[config.mk]
export PLATFORM = asap7
export DESIGN_NAME = reaction_timer
export DESIGN_NICKNAME = d
export VERILOG_FILES = /design/src/rtl/reaction_timer.sv
export SDC_FILE = /design/constraint.sdc
export NUM_CORES = 1
export LEC_CHECK = 0
export ABC_CLOCK_PERIOD_IN_PS = 780
export BUFFER_PORTS_ARGS = -buffer_cell BUFx3_ASAP7_75t_R
export CORE_MARGIN = 1.2
export CORE_UTILIZATION = 45
export CORNER = TC
export DETAILED_ROUTE_END_ITERATION = 12
export PLACE_DENSITY = 0.77
export SLEW_MARGIN = 20
export SYNTH_ARGS = -nofsm -noshare
export SYNTH_HDL_FRONTEND = slang
export SYNTH_SLANG_ARGS = --single-unit
[constraint.sdc]
# times in ps, capacitances in fF
create_clock -name clk -period 780 [get_ports clk]
set_clock_uncertainty 15 [all_clocks]
set_input_delay 78 -clock clk [delete_from_list [all_inputs] [get_ports clk]]
set_output_delay 78 -clock clk [all_outputs]
set_load 5 [all_outputs]
[src/rtl/reaction_timer.sv]
`default_nettype none
// ============================================================================
// Module   : reaction_timer
// Brief    : Measures lights-out to debounced key press time in BCD ms and
//            flags false starts and full-scale overflow.
// Revision : 1.0 - initial release
// ============================================================================
module reaction_timer #(
    parameter int N_DIGITS       = 4,
    parameter int SYNC_STAGES    = 2,
    parameter int DEBOUNCE_TICKS = 4
) (
    input  logic                  clk,
    input  logic                  rst_n,
    input  logic                  tick_ms,
    input  logic                  arm,
    input  logic                  lights_out,
    input  logic                  key_n,
    output logic [4*N_DIGITS-1:0] react_bcd,
    output logic                  valid,
    output logic                  false_start,
    output logic                  overflow,
    output logic                  busy
);

    localparam int c_cnt_w = $clog2(DEBOUNCE_TICKS + 1);
    localparam logic [c_cnt_w-1:0] c_db_last = c_cnt_w'(DEBOUNCE_TICKS - 1);

    typedef enum logic [2:0] {
        ST_IDLE   = 3'd0,
        ST_ARMED  = 3'd1,
        ST_TIMING = 3'd2,
        ST_DONE   = 3'd3,
        ST_FOUL   = 3'd4
    } state_t;

    state_t                  r_state;
    state_t                  w_state_next;
    logic [SYNC_STAGES-1:0]  r_sync;
    logic                    w_synced;
    logic                    r_db_level;
    logic [c_cnt_w-1:0]      r_db_cnt;
    logic                    r_press;
    logic [4*N_DIGITS-1:0]   r_react;
    logic [4*N_DIGITS-1:0]   w_bcd_inc;
    logic [4*N_DIGITS-1:0]   w_full_scale;
    logic [N_DIGITS-1:0]     w_carry;
    logic                    w_count;
    logic                    w_inc_full;
    logic                    r_valid;
    logic                    r_false_start;
    logic                    r_overflow;
    logic                    r_busy;

    assign w_synced = r_sync[SYNC_STAGES-1];

    always_ff @(posedge clk or negedge rst_n) begin
        if (!rst_n) begin
            r_sync <= '1;
        end else begin
            r_sync[0] <= key_n;
            for (int i = 1; i < SYNC_STAGES; i++) begin
                r_sync[i] <= r_sync[i-1];
            end
        end
    end

    // A new level must disagree on DEBOUNCE_TICKS consecutive ticks; any
    // agreement in between restarts the run.
    always_ff @(posedge clk or negedge rst_n) begin
        if (!rst_n) begin
            r_db_level <= 1'b1;
            r_db_cnt   <= '0;
            r_press    <= 1'b0;
        end else begin
            r_press <= 1'b0;
            if (w_synced == r_db_level) begin
                r_db_cnt <= '0;
            end else if (tick_ms) begin
                if (r_db_cnt == c_db_last) begin
                    r_db_level <= w_synced;
                    r_db_cnt   <= '0;
                    r_press    <= ~w_synced;
                end else begin
                    r_db_cnt <= r_db_cnt + 1'b1;
                end
            end
        end
    end

    assign w_carry[0] = 1'b1;

    generate
        for (genvar i = 0; i < N_DIGITS; i++) begin : g_digit
            logic [3:0] w_d;
            assign w_d                    = r_react[4*i +: 4];
            assign w_full_scale[4*i +: 4] = 4'd9;
            assign w_bcd_inc[4*i +: 4]    = !w_carry[i] ? w_d :
                                            (w_d == 4'd9) ? 4'd0 : w_d + 4'd1;
            if (i < N_DIGITS - 1) begin : g_carry
                assign w_carry[i+1] = w_carry[i] & (w_d == 4'd9);
            end
        end
    endgenerate

    // A tick coinciding with the press is not part of the reaction time.
    assign w_count    = (r_state == ST_TIMING) && tick_ms && !r_press;
    assign w_inc_full = (w_bcd_inc == w_full_scale);

    always_ff @(posedge clk or negedge rst_n) begin
        if (!rst_n) begin
            r_state <= ST_IDLE;
        end else begin
            r_state <= w_state_next;
        end
    end

    always_comb begin
        w_state_next = r_state;
        if (arm) begin
            w_state_next = ST_ARMED;
        end else begin
            case (r_state)
                ST_ARMED: begin
                    if (r_press) begin
                        w_state_next = ST_FOUL;
                    end else if (lights_out) begin
                        w_state_next = ST_TIMING;
                    end
                end
                ST_TIMING: begin
                    if (r_press || (w_count && w_inc_full)) begin
                        w_state_next = ST_DONE;
                    end
                end
                default: w_state_next = r_state;
            endcase
        end
    end

    always_ff @(posedge clk or negedge rst_n) begin
        if (!rst_n) begin
            r_react       <= '0;
            r_valid       <= 1'b0;
            r_false_start <= 1'b0;
            r_overflow    <= 1'b0;
            r_busy        <= 1'b0;
        end else begin
            if (arm) begin
                r_react    <= '0;
                r_overflow <= 1'b0;
            end else if (w_count) begin
                r_react <= w_bcd_inc;
                if (w_inc_full) begin
                    r_overflow <= 1'b1;
                end
            end
            r_valid       <= (w_state_next == ST_DONE);
            r_false_start <= (w_state_next == ST_FOUL);
            r_busy        <= (w_state_next == ST_ARMED) || (w_state_next == ST_TIMING);
        end
    end

    assign react_bcd   = r_react;
    assign valid       = r_valid;
    assign false_start = r_false_start;
    assign overflow    = r_overflow;
    assign busy        = r_busy;

endmodule
`default_nettype wire
==> flow_summary.yaml, run 1 <==
yosys:
  yosys.area_share.simple_pct: 28.34
  synth_top_area_share_pct: 46.04
  synth_comb_area_leader: "simple AND/OR/NAND/NOR gates"
  synth_area_leaders: "DFFASRHQNx1 (46%), OA21x2 (5.4%), AND3x1 (5.3%)"
  syn_avg_cell_area_um2: 0.1403
  synth_compound_area_share_pct: 14.29
  synth_top_cell_by_area: "DFFASRHQNx1"
  synthAdderAreaFrac_pct: 0
  synthCells: 176
  synth_seq_area_share_pct: 46.04
  ys_warn_count: 1
  synth_xor_area_share_pct: 3.896
  ys_seq_elements: 30
  synthDistinctLibCells: 29
  syn-cell-area_um2: 24.70
sta:
  slew_viol_final: 0
  relSlewSlack_pct: 65.90
  rsz0062_at_grt: "no"
  fin_ws_ps: 414.8
  min_period_ps: 365.2
  max_slew.worst_pin.slew_ps: 109.1
  tns_ps: 0
  setup_viol: 0
  timing.fmax_mhz: 2739
  min_period_over_period_pct: 46.82
  finalHoldViolations: 0
place:
  dp_hpwl_um: 325.7
  dp_slack_ps: 408.0
  gp_congestion: 0.5116
  port-buffer-count: 25
  placed_cell_area_um2: 29.17
  dp_cells: 277
cells_and_area:
  nFillCells: 287
  layout.cells.non_filler: 285
  drive_gt1_share_pct: 31.33
  num_antenna_cells: 0
  syn2layout_area_growth_pct: 21.72
  final_area_um2: 30.06
  nets: 238
  layout_common_cells: "DFFASRHQNx1 (30), TIEHIx1 (30), INVx1 (27), BUFx3 (25), AND3x1 (15)"
setup_path:
  critPathLaunchType: "flop"
  end_kind: "flop"
  critical_path_class: "flop to flop"
  critPathArrivalTime_ps: 384
  required_ps: 799
  r2r_start: "react_bcd[2]"
  crit_path_start: "react_bcd[2]"
  path_max_fanout: 7
route:
  ant_nets: 0
  drc: 0
  drt-total-wl_um: 431
  viasPerCell: 6.256
  vias: 1783
  drtIter0Drc: 67
  drt-pass1-iter-count: 2
  wl_per_cell_um: 1.512
clock_tree:
  cts_buffers: 5
  cts_hold_buf: 0
  clockBufferDepth: 2
  cts-resized-gates: 0
  cts_tree: "built"
  cts_root_buf: "BUFx2"
  clk_pin_slew_ps: 28
  clock_latency_ps: 51
  cts_setup_buffers: 0
  htreeDepth: 2
  clock-sinks: 30
worst_hold_path:
  hp-start: "key_n"
  worstHoldPathType: "input pin to flop"
global_route:
  grt_start_max_net_pins: 31
  m2_usage_pct: 13.13
  grtUsageTotal_pct: 5.818
  grt-busiest-layer: "M2"
  grt_pass1_vias: 1641
  grt_pass1_wl_um: 743
  grtUsagem4_pct: 2.748
  grtUsagem3_pct: 10.86
  overflow: 0
floorplanning:
  dieArea_um2: 96.20
  pin_count: 26
  initial_utilization_pct: 47.91
  placement_rows: 26
  fp.dieW_um: 9.808
  die_h_um: 9.808
  fp.coreArea_um2: 51.55
power_and_ir_drop:
  peakVddDrop_mv: 0.6274
  leakagePower_nw: 23.49
  power_density_nw_per_um2: 2879
flow_run:
  cap_violations: 0
status:
  outcome: "finished, final reports clean"
==> cells in the mapped netlist <==
library cell / count
INVx1: 27
NAND2x2: 3
AO22x1: 1
NAND2x1: 11
AO21x1: 5
XOR2x2: 1
AND3x4: 1
BUFx6f: 1
BUFx2: 2
OR2x2: 2
AOI21x1: 5
OR4x1: 10
AND2x2: 6
OR5x1: 2
OA222x2: 2
INVx2: 2
DFFASRHQNx1: 30
AND5x1: 3
XNOR2x2: 5
NOR2x1: 13
BUFx4f: 1
AND3x1: 15
AND4x1: 2
TIEHIx1: 1
OA21x2: 13
OAI21x1: 1
OR3x1: 5
BUFx3: 1
OA211x2: 5
==> registers in the layout, summed over array words and instances, names as in the netlist <==
| register | count |
|---|---|
| false_start | 1 |
| valid | 1 |
| r_sync | 2 |
| r_db_cnt | 3 |
| r_db_level | 1 |
| r_press | 1 |
| react_bcd | 16 |
| r_state | 3 |
| overflow | 1 |
| busy | 1 |
==> stage by stage <==
stage,util [%],hold WS (ps),power (W)
floorplan,-,31.63,0.00004911
global placement,56.59,31.87,0.00005274
detailed placement,56.59,32.59,0.00005301
CTS,58.31,7.589,0.00008709
global route,58.31,3.808,0.00008975
finish,58.31,9.118,0.00008654
==> power breakdown <==
group / switching, W / internal [W] / leakage [nW]
Sequential: 0.00000287 / 0.0000329 / 4.53
Clock: 0.0000153 / 0.0000193 / 1.06
Combinational: 0.00000906 / 0.00000708 / 17.9
Total: 0.0000272 / 0.0000593 / 23.5
==> layout make-up <==
class	instances	area [um2]	share of cell area, %
inverter	29	1.298	4.316
multi-input combinational	111	11.49	38.22
timing repair buffer	25	2.187	7.274
clock buffer	8	0.8894	2.958
tap	52	1.516	5.044
tie	30	1.312	4.365
sequential	30	11.37	37.83
==> routing by layer <==
metal  routed length (um)  vias to the layer above
M6                      0                        0
M1                      -                      678
M7                      0                        -
M4                     40                       16
M3                    197                      110
M2                    179                      979
M5                     13                        0
==> worst max-delay path: stages, from the launching register on <==
cell         delay (ps)
DFFASRHQNx1          92
NAND2x2              18
OR4x1                51
OR4x1                41
AO21x1               23
OR5x1                59
NAND2x2              21
AND3x4               27
==> path summary, 6_finish.rpt <==
path | end | slack, ps | cells after the start
worst max-delay path | valid | 415 | 7
worst min-delay path | r_sync[0] | 9 | 1
worst max register to register | valid | 415 | 7
worst min register to register | r_sync[1] | 31 | 1
max in group asynchronous | r_db_level | 675 | 1
min in group asynchronous | react_bcd[13] | 15 | 1
==> cell families after synthesis <==
family                    count (synthesis)
and+or+nand+nor                          73
buffers and inverters                    34
xor gates and xnor gates                  6
other                                     1
DFF                                      30
AOI/OAI and AO/OA                        32
(Power assumes the default switching activity.)
==> inputs of run 2 (changes only) <==
Settings changed: ABC_CLOCK_PERIOD_IN_PS 780 to 310, PLACE_DENSITY 0.77 to 0.8.
Clock period 780 ps to 310 ps, I/O delays scaled along.
==> flow_summary.yaml, run 2 (same netlist as run 1, synthesis figures left out) <==
setup_path:
  critical_path_class: "flop to flop"
  critPathArrivalTime_ps: 346
  end_kind: "flop"
  required_ps: 330
  path_max_fanout: 5
  ff2ff_path_depth: 7
  critPathLaunchType: "flop"
route:
  vias: 1999
  wl_m4_um: 52
  drtIter0Drc: 44
  drt-m2-wl_um: 176
  drt-pass1-iter-count: 3
  ant_nets: 0
  drc: 0
  viasPerCell: 5.932
  wl_per_cell_um: 1.528
  drt-total-wl_um: 515
  m3_length_um: 269
floorplanning:
  dieArea_um2: 96.20
  die_h_um: 9.808
  fp.coreArea_um2: 51.55
  pin_count: 26
  initial_utilization_pct: 47.91
  fp.dieW_um: 9.808
  placement_rows: 26
sta:
  finalHoldViolations: 0
  rsz0062_at_grt: "yes"
  timing.fmax_mhz: 3068
  max_slew.worst_pin.slew_ps: 122.0
  slew_viol_final: 0
  relSlewSlack_pct: 61.86
  min_period_over_period_pct: 105.2
  min_period_ps: 326.0
  fin_ws_ps: -15.98
  holdWs_ps: 8.882
  setup_viol: 8
clock_tree:
  clockBufferDepth: 2
  cts_root_buf: "BUFx2"
  htreeDepth: 2
  cts_tree: "built"
  clock_latency_ps: 51
  cts_buffers: 5
  clock-sinks: 30
  clk_pin_slew_ps: 30
worst_hold_path:
  min_path_cells: 4
  worstHoldPathType: "input pin to flop"
cells_and_area:
  drive_gt1_share_pct: 45.96
  post-route-util_pct: 67.28
  syn2layout_area_growth_pct: 40.43
  num_antenna_cells: 0
  final_area_um2: 34.69
  largest_reg_flops: 16
  nets: 290
  mostFrequentLayoutCell: "BUFx3"
  layout.cells.non_filler: 337
  layout_common_cells: "BUFx3 (63), DFFASRHQNx1 (30), TIEHIx1 (30), INVx1 (24), BUFx2 (17)"
place:
  dp_hpwl_um: 368.3
  placed_cell_area_um2: 32.22
  port-buffer-count: 25
  dp_cells: 308
  gp_congestion: 0.5366
global_route:
  grt_start_max_net_pins: 28
  overflow: 0
  grt_pass1_wl_um: 876
  grtUsageTotal_pct: 6.987
  grt_pass1_vias: 1958
flow_run:
  cap_violations: 0
status:
  outcome: "finished with violations"
  violations: "negative setup slack"
power_and_ir_drop:
  leakagePower_nw: 32.63
  peakVddDrop_mv: 1.503
  power_density_nw_per_um2: 6004
run 2: changes by cell type in the layout (fill, tap and decap cells not counted), sizes merged:
cell | previous run | this run
BUF | 33 | 83
INV | 29 | 31
run 2: per-stage QoR:
step	total power, W	TNS (ps)	setup slack [ps]
finish	0.0002082	-55.86	-15.98
global route	0.0002159	-105.3	-21.62
CTS	0.0002088	-52.89	-17.29
detailed placement	0.0001358	-39.93	-20.01
global placement	0.0001351	-26.16	-14.65
floorplan	0.0001236	-48.66	-24.17
run 2: layer usage:
layer,track usage [%],part of all wire (%),vias up
M1,-,-,782
M2,14.59,34,1071
M3,14.56,52,127
M4,2.331,10,19
M5,2.376,3.3,0
M6,0,0,0
M7,0,0,-
run 2: cell type report:
cell class              instances  area, um2
fillers                       266      16.87
multi-input cells             111      11.78
flip-flops and latches         30      11.37
repair buffers                 77      6.678
well taps                      52      1.516
inverters                      29      1.341
tie cells                      30      1.312
clock buffers                   6     0.5395
clock inverters                 2     0.1458
run 2: what timing repair did:
item                                   4_1_cts  5_1_grt
setup buffers                                7        2
endpoints found under the hold margin       38        0
hold buffers                                12        0
gates cloned                                 0        0
setup endpoints to repair                    6        8
pin swaps                                    9        7
resized for setup                            1        1
run 2: worst paths after layout:
path,slack (ps),endpoint,start
worst max-delay path,-16,valid,react_bcd[3]
worst min-delay path,9,false_start,lights_out
worst max register to register,-16,valid,react_bcd[3]
worst min register to register,31,r_sync[1],r_sync[0]
max in group asynchronous,207,react_bcd[10],rst_n
min in group asynchronous,17,r_sync[1],rst_n
run 2: power breakdown:
group | switching, W | internal [W]
sequential | 0.00000686 | 0.0000828
combinational | 0.0000252 | 0.0000224
clock | 0.0000412 | 0.0000297
total | 0.0000732 | 0.000135
run 2: critical path, stage by stage (launching register included):
cell and delay [ps]:
DFFASRHQNx1 79, INVx2 17, AND5x2 50, AND4x1 37, AOI21x1 10, OR5x1 57, NAND2x2 18, AND3x4 26
==> inputs of run 3 (changes only) <==
Settings changed: ABC_AREA from default to 1, HOLD_SLACK_MARGIN from default to 12.0, PLACE_DENSITY 0.8 to 0.79.
==> flow_summary.yaml, run 3 <==
cells_and_area:
  layout_common_cells: "BUFx3 (81), NOR2x1 (30), DFFASRHQNx1 (30), TIEHIx1 (30), INVx1 (25)"
  drive_gt1_share_pct: 44.48
  final_area_um2: 40.74
  layout.cells.non_filler: 393
  largest_reg_flops: 16
  mostFrequentLayoutCell: "BUFx3"
  nets: 340
  syn2layout_area_growth_pct: 39.42
  nFillCells: 351
  num_antenna_cells: 0
global_route:
  grtUsagem4_pct: 1.608
  m2_usage_pct: 14.29
  grt_pass1_wl_um: 962
  grt_start_max_net_pins: 31
  grt-busiest-layer: "M3"
  grt_pass1_vias: 2151
  grtUsageTotal_pct: 6.778
  grtUsagem3_pct: 14.72
  overflow: 0
sta:
  max_slew.worst_pin.slew_ps: 142.7
  slew_viol_final: 0
  fin_ws_ps: -43.45
  finalHoldViolations: 0
  rsz0062_at_grt: "yes"
  min_period_ps: 353.4
  min_period_over_period_pct: 114.0
  holdWs_ps: 10.16
  relSlewSlack_pct: 55.41
  setup_viol: 5
  timing.fmax_mhz: 2829
  tns_ps: -178.4
floorplanning:
  pin_count: 26
  placement_rows: 29
  dieArea_um2: 109.3
  die_h_um: 10.46
  fp.dieW_um: 10.46
  initial_utilization_pct: 46.69
  fp.coreArea_um2: 62.58
setup_path:
  worst_path_max_delay_cell: "DFFASRHQNx1"
  slowest_delay_ps: 81
  critPathArrivalTime_ps: 373
  path_max_fanout: 6
  critical_path_class: "flop to flop"
  critical_path.top_delay_family: "simple AND/OR/NAND/NOR gates"
  end_kind: "flop"
  critPathBufInv: 1
  worstPathCellList: "INVx3, NAND2x2, NOR2x2, NAND2x2, XOR2x2, NAND3x1, NOR2x1, NAND2x1, OAI21x1, AOI21x1, AND3x2"
  cp_common_cell: "NAND2x2"
  critPathLaunchType: "flop"
  required_ps: 330
route:
  drtIter0Drc: 45
  drc: 0
  ant_nets: 0
  vias: 2240
  drt-total-wl_um: 564
  viasPerCell: 5.700
  wl_per_cell_um: 1.435
  drt-pass1-iter-count: 4
place:
  dp_cells: 365
  port-buffer-count: 25
  placed_cell_area_um2: 38.11
  dp_hpwl_um: 430
  gp_congestion: 0.5618
  dp_slack_ps: -50.43
clock_tree:
  clock_latency_ps: 51
  clockBufferDepth: 2
  cts_root_buf: "BUFx2"
  cts_tree: "built"
  clk_pin_slew_ps: 30
  clock-sinks: 30
  cts_buffers: 5
  htreeDepth: 2
power_and_ir_drop:
  peakVddDrop_mv: 1.911
  leakagePower_nw: 39.62
  power_density_nw_per_um2: 5527
yosys:
  synth_common_cells: "NOR2x1 (31), DFFASRHQNx1 (30), INVx1 (26), NAND2x1 (20), OAI21x1 (10)"
  ys_seq_elements: 30
  synth_top_area_share_pct: 38.92
  ys.flop_type: "DFFASRHQNx1"
  async_flop_share_pct: 100.0
  synth_top_cell_by_area: "DFFASRHQNx1"
  synthCells: 209
  syn-cell-area_um2: 29.22
  synthDistinctLibCells: 37
  synth_area_leaders: "DFFASRHQNx1 (39%), NOR2x1 (9.3%), NAND2x1 (6.0%)"
  synth_seq_area_share_pct: 38.92
  synth_most_common_cell: "NOR2x1"
  syn_avg_cell_area_um2: 0.1398
  ys_warn_count: 1
status:
  outcome: "finished with violations"
  violations: "negative setup slack"
worst_hold_path:
  worstHoldPathType: "input pin to async pin"
flow_run:
  cap_violations: 0
-- run 3: changes by cell type in the layout (fill, tap and decap cells not counted), moves of 7 or more --
cell and delta:
BUFx3 +18, NOR2x1 +18, AND3x1 -11, NAND2x1 +10, OA21x2 -9, OAI21x1 +9, OR4x1 -8, NOR2x2 +7
-- run 3: final cells by class --
type / instances / area (um2) / area share (%)
multi-input combinational: 137 / 15.29 / 37.54
sequential: 30 / 11.37 / 27.92
timing repair buffer: 94 / 8.252 / 20.26
inverter: 36 / 1.997 / 4.903
tap: 58 / 1.691 / 4.152
tie: 30 / 1.312 / 3.221
clock buffer: 8 / 0.8165 / 2.004
-- run 3: cell families after synthesis --
logic type / share of synthesized area (%)
compound gates: 15.17
xor+xnor: 3.842
buf+inv: 9.232
flops: 38.92
other cells: 0.1497
simple gates: 32.68
-- run 3: routing by layer --
layer  share of wire [%]  wire length, um
M2                    37              207
M5                   3.0               17
M6                     0                0
M3                    53              297
M7                     0                0
M4                   7.3               41
-- run 3: where the power goes --
part / switching [W] / internal [W]
Sequential: 0.00000687 / 0.0000818
Clock: 0.0000404 / 0.0000437
Combinational: 0.0000272 / 0.0000252
-- run 3: worst paths after layout --
| kind | start | end | slack (ps) | cells past startpoint |
|---|---|---|---|---|
| worst max-delay path | react_bcd[3] | false_start | -43 | 11 |
| worst min-delay path | rst_n | react_bcd[9] | 10 | 3 |
| worst max register to register | react_bcd[3] | false_start | -43 | 11 |
| worst min register to register | r_sync[0] | r_sync[1] | 32 | 1 |
| max in group asynchronous | rst_n | r_sync[0] | 192 | 3 |
| min in group clk | tick_ms | r_db_cnt[1] | 17 | 5 |
-- run 3: repair_timing --
action / CTS / global route
gates cloned: 0 / 0
endpoints found under the hold margin: 41 / 0
setup endpoints to repair: 5 / 5
setup buffers: 8 / 2
gates resized for setup: 3 / 0
pin swaps: 14 / 7
hold buffers: 10 / 0
-- run 3: worst min-delay path: stages --
cell and delay [ps]:
BUFx2 13, BUFx3 15, BUFx2 59
-- run 3: stage by stage --
step / total power [W] / utilization, %
CTS: 0.0002257 / 64.82
floorplan: 0.0001271 / -
global placement: 0.0001391 / 60.90
finish: 0.0002251 / 65.10
global route: 0.0002326 / 65.10
detailed placement: 0.0001401 / 60.90
